--- src/rtl/ctrl_signal_encoder_if.sv ---
// Command handshake and control-code bus between a command source and ctrl_signal_encoder.
// The err_count signal exists only when CTRL_ENC_ERR_CNT_EN is defined.
interface ctrl_signal_encoder_if #(
  parameter int unsigned ERR_CNT_W = 8
);
  logic                 cmd_valid;
  logic [1:0]           cmd;
  logic                 cmd_ready;
  logic [3:0]           control_signal;
  logic                 locked;
  logic                 cmd_err;
`ifdef CTRL_ENC_ERR_CNT_EN
  logic [ERR_CNT_W-1:0] err_count;

  modport master (
    output cmd_valid, cmd,
    input  cmd_ready, control_signal, locked, cmd_err, err_count
  );
  modport slave (
    input  cmd_valid, cmd,
    output cmd_ready, control_signal, locked, cmd_err, err_count
  );
`else
  if (ERR_CNT_W < 1) begin : g_bad_width
    $error("ERR_CNT_W must be at least 1");
  end

  modport master (
    output cmd_valid, cmd,
    input  cmd_ready, control_signal, locked, cmd_err
  );
  modport slave (
    input  cmd_valid, cmd,
    output cmd_ready, control_signal, locked, cmd_err
  );
`endif
endinterface

--- src/rtl/ctrl_signal_encoder.sv ---
// Enable/disable/lock encoder driving the 4-bit control_signal bus, with a post-change settle window.
// Optional saturating rejected-command counter enabled by CTRL_ENC_ERR_CNT_EN.
module ctrl_signal_encoder #(
  parameter int unsigned SETTLE_CYCLES = 4,
  parameter int unsigned ERR_CNT_W     = 8
) (
  input  logic                 clk,
  input  logic                 rst_n,
  ctrl_signal_encoder_if.slave bus
);

  localparam int unsigned CNT_W = $clog2(SETTLE_CYCLES + 1);

  if (SETTLE_CYCLES < 1 || ERR_CNT_W < 1) begin : g_param_check
    $error("SETTLE_CYCLES and ERR_CNT_W must both be at least 1");
  end

  // Enum values equal the emitted codes, so the bus is the state register itself.
  typedef enum logic [1:0] {
    ST_IDLE = 2'b00,
    ST_EN   = 2'b01,
    ST_DIS  = 2'b10,
    ST_LOCK = 2'b11
  } state_t;

  state_t           state_q, state_d;
  logic [CNT_W-1:0] settle_q, settle_d;
  logic             locked_q, locked_d;
  logic             err_q, err_d;
  logic             ready;
  logic             xfer;

  assign ready = (settle_q == '0) || (state_q == ST_LOCK);
  assign xfer  = bus.cmd_valid && ready;

  always_ff @(posedge clk or negedge rst_n) begin
    if (!rst_n) begin
      state_q  <= ST_IDLE;
      settle_q <= '0;
      locked_q <= 1'b0;
      err_q    <= 1'b0;
    end else begin
      state_q  <= state_d;
      settle_q <= settle_d;
      locked_q <= locked_d;
      err_q    <= err_d;
    end
  end

  always_comb begin
    state_d  = state_q;
    err_d    = 1'b0;
    settle_d = (settle_q != '0) ? settle_q - 1'b1 : '0;

    if (xfer) begin
      if (state_q == ST_LOCK) begin
        err_d = 1'b1;
      end else begin
        unique case (bus.cmd)
          2'b00: state_d = ST_IDLE;
          2'b01: state_d = ST_EN;
          2'b10: state_d = ST_DIS;
          2'b11: begin
            if (state_q == ST_DIS) state_d = ST_LOCK;
            else                   err_d   = 1'b1;
          end
          default: state_d = state_q;
        endcase
      end
    end

    // Only a real code change opens a settle window; same-state commands do not.
    if (state_d != state_q) begin
      settle_d = CNT_W'(SETTLE_CYCLES);
    end

    locked_d = (state_d == ST_LOCK);
  end

  assign bus.cmd_ready      = ready;
  assign bus.control_signal = {2'b00, state_q};
  assign bus.locked         = locked_q;
  assign bus.cmd_err        = err_q;

`ifdef CTRL_ENC_ERR_CNT_EN
  logic [ERR_CNT_W-1:0] err_cnt_q, err_cnt_d;

  always_comb begin
    err_cnt_d = err_cnt_q;
    if (err_d && (err_cnt_q != '1)) begin
      err_cnt_d = err_cnt_q + 1'b1;
    end
  end

  always_ff @(posedge clk or negedge rst_n) begin
    if (!rst_n) err_cnt_q <= '0;
    else        err_cnt_q <= err_cnt_d;
  end

  assign bus.err_count = err_cnt_q;
`endif

endmodule

--- src/flat_wrapper.sv ---
// flat-port wrapper written by rule: the top's interface ports become plain ports
module ctrl_signal_encoder_flat 
#(
  parameter int unsigned SETTLE_CYCLES = 4,
  parameter int unsigned ERR_CNT_W     = 8
)
  (clk, rst_n, bus_cmd_valid, bus_cmd, bus_cmd_ready, bus_control_signal, bus_locked, bus_cmd_err);
  ctrl_signal_encoder_if #(.ERR_CNT_W(ERR_CNT_W)) bus_i ();
  input  logic clk;
  input  logic rst_n;
  input wire logic [$bits(bus_i.cmd_valid)-1:0] bus_cmd_valid;
  input wire logic [$bits(bus_i.cmd)-1:0] bus_cmd;
  output wire logic [$bits(bus_i.cmd_ready)-1:0] bus_cmd_ready;
  output wire logic [$bits(bus_i.control_signal)-1:0] bus_control_signal;
  output wire logic [$bits(bus_i.locked)-1:0] bus_locked;
  output wire logic [$bits(bus_i.cmd_err)-1:0] bus_cmd_err;
  assign bus_i.cmd_valid = bus_cmd_valid;
  assign bus_i.cmd = bus_cmd;
  assign bus_cmd_ready = bus_i.cmd_ready;
  assign bus_control_signal = bus_i.control_signal;
  assign bus_locked = bus_i.locked;
  assign bus_cmd_err = bus_i.cmd_err;
  ctrl_signal_encoder #(.SETTLE_CYCLES(SETTLE_CYCLES), .ERR_CNT_W(ERR_CNT_W)) u_core (.clk(clk), .rst_n(rst_n), .bus(bus_i));
endmodule
--- config.mk ---
export PLATFORM = ihp-sg13g2
export DESIGN_NAME = ctrl_signal_encoder_flat
export DESIGN_NICKNAME = d
export VERILOG_FILES = /design/src/rtl/ctrl_signal_encoder_if.sv /design/src/rtl/ctrl_signal_encoder.sv /design/src/flat_wrapper.sv
export SDC_FILE = /design/constraint.sdc
export NUM_CORES = 1
export LEC_CHECK = 0
export BUFFER_PORTS_ARGS = -buffer_cell sg13g2_buf_2
export CELL_PAD_IN_SITES_DETAIL_PLACEMENT = 1
export CELL_PAD_IN_SITES_GLOBAL_PLACEMENT = 2
export CORE_AREA = 18 18 81 84
export DETAILED_ROUTE_END_ITERATION = 12
export DIE_AREA = 0 0 99 102
export PLACE_DENSITY_LB_ADDON = 0.1
export SYNTH_ARGS = -nofsm -noshare
export SYNTH_HDL_FRONTEND = slang
export SYNTH_SLANG_ARGS = --single-unit
--- constraint.sdc ---
create_clock -name clk -period 1.25 [get_ports clk]
set_clock_uncertainty 0.05 [all_clocks]
set_input_delay 0.0625 -clock clk [delete_from_list [all_inputs] [get_ports clk]]
set_output_delay 0.0625 -clock clk [all_outputs]
set_load 0.01 [all_outputs]
==> results.md, run 1 <==
* Status: finished clean
* Antenna cells at 0
* Transition time of the tightest slew-check pin at 152 ps
* Pins over their fanout limit at 0
* CTS buffer count at 3
* Hold depth at 3
* Slowest cell on crit path: dfrbpq_1
* Largest net degree at the start of global routing at 8
* Layout fillers at 305
* RSZ-0062 raised after global routing: no
* Final min period at 882 ps
* Total wire length at 1380 um
* Max cap viols at 0
* Hold endpoint: u_core.bus.cmd_err
* Setup violators final at 0
* Critical path peak fanout at 5
* Syn_area_per_cell at 16.6 sq um
* Crit path DAT at 840 ps
* Die Footprint at 0.0101 sq mm
* Power Density at 964 mW/mm^2
* Htree depth at 1
* Number of vias per cell at 5.94
* Chip height at 102 um
* Clk buf depth at 2
* Final worst-path cycle share at 0.706
* Post_cts resized at 0
* Post-placement cell count at 49
* Reg-to-reg slack, setup at 370 ps
* Post-CTS setup buffers at 0
* Worst r2r dst: u_core.state_q[0]
* Rel. slew slack at 0.939
* Final Hold Viols at 0
* Leakage at 198 nW
* DR WL/cell at 26.1 um
* Multi-input logic area at 301 sq um
* First-pass GRT wire length at 2240 um
* Vias at 315
* CP max stage delay at 220 ps
* Nets at 59
* Width of the die at 99 um
* DR pass1 iterations at 4
* Crit start category: register
* Initial Utilization at 0.170
* Clk sinks at 7
* # rows at 17
* # DRC at 0
* Worst Min Path Start: bus_cmd_valid
* CTS tree: built
* Hold Path Class: input port to register
* Final TNS setup at 0 ps
* Share of layout cells above drive strength 1 at 0.264
* Seq cells post-synth at 7
* Layout overhead on the synthesized area at 15.7%
* Mapped Area at 682 sq um
* Post-Syn Instances at 41
* Overflow after GRT at 0
* Dpl hpwl at 1150 um
* Register area at 343 sq um
* Metal4 wire len at 0 um
* Reg2Reg Depth at 3
* Routability cong. at 0.460
* Clock-pin slew on the worst setup and hold paths at 50 ps
* Antenna violations before repair at 0
* Total I/O pin count at 12
* Fmax at 1130 MHz
* Yosys cell types at 21
* Worst-Skew Late Latency at 150 ps
* Sequential area share after synthesis at 0.503
* Critical R2R Launch: u_core.settle_q[0]
* Synth warnings at 1
* Worst-path cell chain: nor3_2 > nand3_1 > a221oi_1
* Drt initial violations at 15
* Maximum VDD drop at 1.41 mV
* Vias in the first global route at 361
* Post-route insts no fill at 53
* Gr usage total at 0.0215
* WP data required at 1200 ps
* Routed wl Metal3 at 753 um
* CP endpoint kind: register
* Core area at 0.00401 sq mm
* Tapcells at 0
* Crit path kind: register to register
* Clock root cell: buf_2
* # hold bufs at CTS at 0
* Antenna Nets Post-Route at 0
* Max-slew violations at 0
* PortBufs at 9
* Metal2 WL at 629 um
==> power by group <==
| group | internal, mW | switching, mW | total [mW] |
|---|---|---|---|
| sequential | 0.392 | 0.0484 | 0.440 |
| clock | 0.0497 | 0.0507 | 0.101 |
| combinational | 0.106 | 0.114 | 0.220 |
==> cell type report <==
class / instances / share of cell area
timing repair buffer: 9 / 0.103
clock buffer: 3 / 0.0345
inverter: 3 / 0.0207
sequential: 7 / 0.434
clock inverter: 1 / 0.00690
multi-input combinational: 28 / 0.382
tie: 2 / 0.0184
==> per-layer routing <==
layer	track usage	part of all wire	up-vias
Metal5	0	0	-
Metal4	0	0	0
Metal3	0.0383	0.54	0
Metal1	-	-	169
Metal2	0.0484	0.45	146
==> critical path, delay by kind of cell (launching register included) <==
family          cells  cell delay [ps]
compound gates      1              170
flops               1              220
simple gates        2              290
==> per-stage QoR <==
step,util,instance area [sq um],total power [mW],hold slack (ps),setup slack [ps]
2_1_floorplan,-,689,0.576,110,468
3_3_place_gp,0.189,757,0.664,229,390
3_5_place_dp,0.189,757,0.668,216,395
4_1_cts,0.197,789,0.767,58.9,372
5_1_grt,0.197,789,0.809,80.7,294
6_report,0.197,789,0.761,60.5,368
==> cell usage in the layout (no fill, tap or decap) <==
master,n
and2_1,1
and3_1,1
nand3_1,1
a21o_1,2
or3_1,1
tielo,2
or2_1,1
a221oi_1,3
dfrbpq_1,7
nand2_1,1
buf_2,12
mux2_1,1
a21oi_1,2
inv_1,4
nand3b_1,1
nor2b_1,1
nand4_1,2
nor3_2,1
nor2_1,7
xor2_1,1
nand2_2,1
==> cell usage after synthesis <==
cell,count,area share
a21o_1,2,0.037
or3_1,1,0.019
nor2_1,7,0.074
nand2_2,1,0.016
inv_1,3,0.024
xor2_1,1,0.021
nor2b_1,1,0.013
dfrbpq_1,7,0.50
tielo,1,0.011
nand2_1,1,0.011
a221oi_1,3,0.064
and3_1,1,0.019
nand3_1,1,0.013
buf_1,2,0.021
a21oi_1,2,0.027
or2_1,1,0.013
nand4_1,2,0.032
mux2_1,1,0.027
and2_1,1,0.013
nor3_2,1,0.024
nand3b_1,1,0.019
==> kinds of logic after synthesis <==
group           after synthesis  synth area share
flops                         7             0.503
other cells                   1            0.0106
xor+xnor                      1            0.0213
buf+inv                       5            0.0452
compound gates                7             0.128
mux                           1            0.0266
simple gates                 19             0.266
==> worst max-delay path by stage <==
stage                            start            endpoint  slack [ps]  cells past startpoint
finish              u_core.settle_q[0]   u_core.state_q[0]         370                      3
global route        u_core.settle_q[1]  u_core.settle_q[2]         290                      3
CTS                 u_core.settle_q[1]   u_core.state_q[0]         370                      3
detailed placement  u_core.settle_q[0]   u_core.state_q[0]         400                      3
global placement    u_core.settle_q[1]  u_core.settle_q[2]         390                      3
floorplan           u_core.settle_q[0]  u_core.settle_q[2]         470                      3
==> registers in the layout, summed over array words and instances (netlist names) <==
register,cells
u_core.bus.locked,1
u_core.settle_q,3
u_core.bus.cmd_err,1
u_core.state_q,2
Note: power is estimated with default switching activity, not from simulation.
==> run 2: changes to the inputs <==
==> constraint.sdc (replaced) <==
create_clock -name clk -period 0.8 [get_ports clk]
set_clock_uncertainty 0.05 [all_clocks]
set_input_delay 0.04 -clock clk [delete_from_list [all_inputs] [get_ports clk]]
set_output_delay 0.04 -clock clk [all_outputs]
set_load 0.01 [all_outputs]
==> run 2 against run 1 <==
Net effect: the flow now finishes with violations (setup timing); clock-buffer cell count unchanged; register-to-register slack worse by 400 ps; design area grew 13%; first-iteration DRC count rose by 120%; hold slack lost 16 ps; non-clock buffer count grew 10; sequential power is 54% higher; critical path depth stayed put; power is 77% higher; sequential share of layout area fell by 4.2 points; critical endpoint is now u_core.settle_q[2]; largest cell class unchanged; largest power group unchanged; highest routed layer unchanged.
==> results.md, run 2 (synthesis gave the netlist of run 1 again) <==
* Rel. slew slack at 0.942 (was 0.939)
* # hold bufs at CTS at 0 (unchanged)
* RSZ-0062 raised after global routing: yes (was no)
* Biggest register: u_core.settle_q (unchanged)
* Clock root cell: buf_2 (unchanged)
* Multi-input logic area at 308 sq um (was 301 sq um)
* Largest net degree at the start of global routing at 8 (unchanged)
* Metal4 wire len at 0 um (unchanged)
* Vias in the first global route at 389 (was 361)
* Clk sinks at 7 (unchanged)
* DR pass1 iterations at 2 (was 4)
* CP endpoint kind: register (unchanged)
* Setup violators final at 3 (was 0)
* Transition time of the tightest slew-check pin at 145 ps (was 152 ps)
* CTS buffer count at 3 (unchanged)
* Maximum VDD drop at 3.64 mV (was 1.41 mV)
* Dpl hpwl at 1210 um (was 1150 um)
* Routed wl Metal3 at 773 um (was 753 um)
* DR WL/cell at 23.9 um (was 26.1 um)
* Post-placement cell count at 56 (was 49)
* Hold Path Class: input port to register (unchanged)
* Die Footprint at 0.0101 sq mm (unchanged)
* GR Util Metal4 at 0 (unchanged)
* Power Density at 1510 mW/mm^2 (was 964 mW/mm^2)
* Total power at 1.34 mW (was 0.761 mW)
* CTS tree: built (unchanged)
* Hold WS at 44.1 ps (was 60.5 ps)
* Fmax at 1200 MHz (was 1130 MHz)
* First-pass GRT wire length at 2400 um (was 2240 um)
* Worst-Skew Late Latency at 150 ps (about the same)
* Commonest non-fill, non-tap cells in the layout: buf_2, buf_1, nor2_1, inv_1, dfrbpq_2 (was buf_2, nor2_1, dfrbpq_1, inv_1, a221oi_1)
* Vias at 343 (was 315)
* Chip height at 102 um (unchanged)
* Critical path peak fanout at 3 (was 5)
* Metal2 usage at 0.0555 (was 0.0484)
* Leakage at 191 nW (was 198 nW)
* Share of layout cells above drive strength 1 at 0.333 (was 0.264)
* Crit path DAT at 830 ps (was 840 ps)
* Drt initial violations at 33 (was 15)
* Gr usage total at 0.0235 (was 0.0215)
* Tapcells at 0 (unchanged)
* Final TNS setup at -44.8 ps (was 0 ps)
* Share of the core filled with cells at 0.223 (was 0.197)
* Htree depth at 1 (unchanged)
* Dpl ws at -31.6 ps (was 395 ps)
* Number of vias per cell at 5.44 (was 5.94)
* Width of the die at 99 um (unchanged)
* Layout fillers at 315 (was 305)
* Max cap viols at 0 (unchanged)
* Regs by FF count: u_core.settle_q (3), u_core.state_q (2) (unchanged)
* Setup ws final at -34.9 ps (was 368 ps)
* Clk buf depth at 2 (unchanged)
* Core area at 0.00401 sq mm (unchanged)
* Nets at 69 (was 59)
* Max-slew violations at 0 (unchanged)
* Metal3 GRT Util at 0.0398 (was 0.0383)
* WP data required at 790 ps (was 1200 ps)
* Placed Area at 809 sq um (was 757 sq um)
* Layout overhead on the synthesized area at 30.9% (was 15.7%)
* Grt peak-use layer: Metal2 (unchanged)
* Status: finished with violations (was finished clean)
* Post-route insts no fill at 63 (was 53)
* Total wire length at 1510 um (was 1380 um)
* Failing checks: setup timing
* Routability cong. at 0.464 (was 0.460)
* Overflow after GRT at 0 (unchanged)
* Clock-pin slew on the worst setup and hold paths at 50 ps (about the same)
* Antenna Nets Post-Route at 0 (unchanged)
* Crit start category: register (unchanged)
* Final min period at 835 ps (was 882 ps)
* PortBufs at 9 (unchanged)
* Final worst-path cycle share at 1.04 (was 0.706)
* Total I/O pin count at 12 (unchanged)
* Pins over their fanout limit at 0 (unchanged)
* Antenna violations before repair at 0 (unchanged)
* Antenna cells at 0 (unchanged)
* Initial Utilization at 0.170 (unchanged)
* Register area at 350 sq um (was 343 sq um)
* Design area at 893 sq um (was 789 sq um)
* Metal2 WL at 733 um (was 629 um)
* Crit path kind: register to register (unchanged)
* Max reg flops at 3 (unchanged)
* Reg-to-reg slack, setup at -30 ps (was 370 ps)
* # DRC at 0 (unchanged)
* # rows at 17 (unchanged)
* Commonest non-fill, non-tap cell in the layout: buf_2 (unchanged)
* Final Hold Viols at 0 (unchanged)
-- run 2: cell count changes in the layout (fill, tap and decap cells not counted), sizes merged --
cell,previous run,this run
buf,12,22
-- run 2: layer usage --
| metal | share of wire | vias up |
|---|---|---|
| Metal5 | 0 | - |
| Metal3 | 0.51 | 0 |
| Metal1 | - | 189 |
| Metal4 | 0 | 0 |
| Metal2 | 0.49 | 154 |
-- run 2: report_power, final --
group | internal [mW] | switching, mW
clock | 0.0778 | 0.0825
combinational | 0.272 | 0.235
sequential | 0.624 | 0.0524
total | 0.974 | 0.370
-- run 2: what timing repair did --
action	in CTS	in global routing
setup buffers	2	2
hold endpoints to repair	0	0
endpoints found under the setup margin	3	6
pin swaps	3	9
gates resized for setup	5	2
-- run 2: layout make-up --
class,count,area share
flip-flops and latches,7,0.392
clock inverters,1,0.00610
repair buffers,19,0.191
inverters,3,0.0183
clock buffers,3,0.0305
tie cells,2,0.0163
multi-input cells,28,0.346
-- run 2: final timing paths --
kind                                    start                  to  cells past startpoint
min in group asynchronous               rst_n  u_core.settle_q[1]                      1
max reg2reg                u_core.settle_q[0]  u_core.settle_q[2]                      3
max in group asynchronous               rst_n  u_core.bus.cmd_err                      1
min                             bus_cmd_valid   u_core.state_q[0]                      3
max                        u_core.settle_q[0]  u_core.settle_q[2]                      3
min reg2reg                u_core.settle_q[0]  u_core.settle_q[0]                      2
-- run 2: critical path, cell delays in order (launching register included) --
cell,delay (ps)
dfrbpq_2,200
or3_1,170
a221oi_1,170
a21o_1,140
==> run 3: changes to the inputs <==
--- a/config.mk
+++ b/config.mk
@@ -9,6 +9,7 @@
 export CELL_PAD_IN_SITES_DETAIL_PLACEMENT = 1
 export CELL_PAD_IN_SITES_GLOBAL_PLACEMENT = 2
 export CORE_AREA = 18 18 81 84
+export CTS_BUF_LIST = sg13g2_buf_8
 export DETAILED_ROUTE_END_ITERATION = 12
 export DIE_AREA = 0 0 99 102
 export PLACE_DENSITY_LB_ADDON = 0.1
==> run 3 against run 2 <==
Net effect: the flow still finishes with violations (setup timing); global-route usage increased by 0.052 points; flip-flop and latch count stayed put; setup slack hardly changed; register-to-register slack hardly changed.
==> results.md, run 3 (synthesis gave the netlist of run 1 again) <==
* Width of the die at 99 um (unchanged)
* Worst Min Path Start: bus_cmd_valid (unchanged)
* Gr usage total at 0.0240 (was 0.0235)
* Post-route insts no fill at 64 (was 63)
* Die Footprint at 0.0101 sq mm (unchanged)
* Metal2 WL at 790 um (was 733 um)
* Rel. slew slack at 0.945 (was 0.942)
* Overflow after GRT at 0 (unchanged)
* Post-placement cell count at 56 (unchanged)
* Vias at 347 (was 343)
* Antenna cells at 0 (unchanged)
* Final worst-path cycle share at 1.04 (about the same)
* Final Hold Viols at 0 (unchanged)
* Vias in the first global route at 381 (was 389)
* # hold bufs at CTS at 0 (unchanged)
* Total power at 1.54 mW (was 1.34 mW)
* # rows at 17 (unchanged)
* Hold depth at 3 (unchanged)
* CP endpoint kind: register (unchanged)
* Routed wl Metal3 at 790 um (was 773 um)
* Placed Area at 809 sq um (unchanged)
* CTS buffer count at 3 (unchanged)
* Crit path kind: register to register (unchanged)
* Hold Path Class: input port to register (unchanged)
* Maximum VDD drop at 3.66 mV (was 3.64 mV)
* First-pass GRT wire length at 2410 um (was 2400 um)
* CTS tree: built (unchanged)
* Final min period at 835 ps (about the same)
* Worst-Skew Late Latency at 120 ps (was 150 ps)
* Commonest non-fill, non-tap cells in the layout: buf_2, buf_1, nor2_1, inv_1, dfrbpq_2 (unchanged)
* Biggest register: u_core.settle_q (unchanged)
* Clock root cell: buf_8 (was buf_2)
* Drt initial violations at 20 (was 33)
* Clk sinks at 7 (unchanged)
* Multi-input logic area at 308 sq um (unchanged)
* Clk buf depth at 2 (unchanged)
* Pins over their fanout limit at 0 (unchanged)
* Crit start category: register (unchanged)
* Dpl hpwl at 1210 um (unchanged)
* Register area at 350 sq um (unchanged)
* Antenna Nets Post-Route at 0 (unchanged)
* Reg-to-reg slack, setup at -40 ps (was -30 ps)
* Tapcells at 0 (unchanged)
* Max-slew violations at 0 (unchanged)
* Critical path peak fanout at 3 (unchanged)
* Routability cong. at 0.464 (unchanged)
* Chip height at 102 um (unchanged)
* Initial Utilization at 0.170 (unchanged)
* Max cap viols at 0 (unchanged)
* RSZ-0062 raised after global routing: yes (unchanged)
* Setup ws final at -35.1 ps (was -34.9 ps)
* Regs by FF count: u_core.settle_q (3), u_core.state_q (2) (unchanged)
* Worst r2r dst: u_core.state_q[1] (was u_core.settle_q[2])
* Status: finished with violations (unchanged)
* DR pass1 iterations at 3 (was 2)
* Reg2Reg Depth at 5 (was 3)
* Crit path DAT at 770 ps (was 830 ps)
* Layout overhead on the synthesized area at 36.2% (was 30.9%)
* Clock-pin slew on the worst setup and hold paths at 20 ps (was 50 ps)
* Failing checks: setup timing (unchanged)
* Share of layout cells above drive strength 1 at 0.328 (was 0.333)
* # DRC at 0 (unchanged)
* Fmax at 1200 MHz (about the same)
* Antenna violations before repair at 0 (unchanged)
* Setup violators final at 3 (unchanged)
* Number of vias per cell at 5.42 (was 5.44)
* Largest net degree at the start of global routing at 8 (unchanged)
* Total wire length at 1580 um (was 1510 um)
* PortBufs at 9 (unchanged)
* Layout fillers at 314 (was 315)
* Transition time of the tightest slew-check pin at 139 ps (was 145 ps)
* Metal4 wire len at 0 um (unchanged)
* Power Density at 1660 mW/mm^2 (was 1510 mW/mm^2)
* WP data required at 740 ps (was 790 ps)
* Leakage at 189 nW (was 191 nW)
* Critical R2R Launch: u_core.settle_q[2] (was u_core.settle_q[0])
* Htree depth at 1 (unchanged)
* Nets at 70 (was 69)
* Core area at 0.00401 sq mm (unchanged)
* Max reg flops at 3 (unchanged)
* Design area at 929 sq um (was 893 sq um)
* DR WL/cell at 24.7 um (was 23.9 um)
* Total I/O pin count at 12 (unchanged)
* Hold endpoint: u_core.bus.locked (was u_core.state_q[0])
-- run 3: cell types whose count changed in the layout (fill, tap and decap cells not counted) --
cell   previous run  this run
buf_8             1         3
buf_1             9        10
buf_2            12        10
-- run 3: how the worst max path moves through the flow --
stage | from | end | slack, ps | cells past startpoint
after floorplan | u_core.settle_q[0] | u_core.settle_q[2] | 20 | 3
after global placement | u_core.settle_q[1] | u_core.settle_q[2] | -50 | 3
after detailed placement | u_core.settle_q[0] | u_core.settle_q[2] | -30 | 3
after CTS | u_core.settle_q[2] | u_core.settle_q[2] | -40 | 3
after global routing | u_core.settle_q[2] | u_core.settle_q[2] | -80 | 3
final | u_core.settle_q[2] | u_core.state_q[1] | -40 | 5
-- run 3: what timing repair did --
item                       CTS  global route
pin swaps                    3             4
gates resized for setup      3             3
setup endpoints to repair    2             6
setup buffers                2             2
-- run 3: report_power, final --
group,internal (mW),switching (mW),total [mW]
Clock,0.279,0.109,0.388
Sequential,0.627,0.0533,0.681
Combinational,0.236,0.237,0.473
-- run 3: layout make-up --
class / instances / area share
sequential: 7 / 0.377
multi-input combinational: 28 / 0.332
timing repair buffer: 20 / 0.176
clock buffer: 3 / 0.0762
inverter: 3 / 0.0176
tie: 2 / 0.0156
clock inverter: 1 / 0.00586
-- run 3: critical path, stage by stage (launching register included) --
cell	delay, ps
dfrbpq_2	180
or3_1	170
buf_1	80
buf_1	70
nor2_2	70
a221oi_1	80
-- run 3: through the flow --
step                setup TNS, ps  setup WS, ps   util  hold slack [ps]
floorplan                       0          17.8      -             87.0
global placement            -64.5         -45.1  0.202              207
detailed placement          -51.1         -31.6  0.202              198
CTS                         -71.7         -42.0  0.226             67.4
global route                 -219         -83.0  0.232             97.4
finish                      -77.2         -35.1  0.232             83.9
-- run 3: routing by layer --
layer / up-vias / track usage / share of wire
Metal5: - / 0 / 0
Metal4: 0 / 0 / 0
Metal3: 0 / 0.0386 / 0.50
Metal2: 155 / 0.0592 / 0.50
Metal1: 192 / - / -
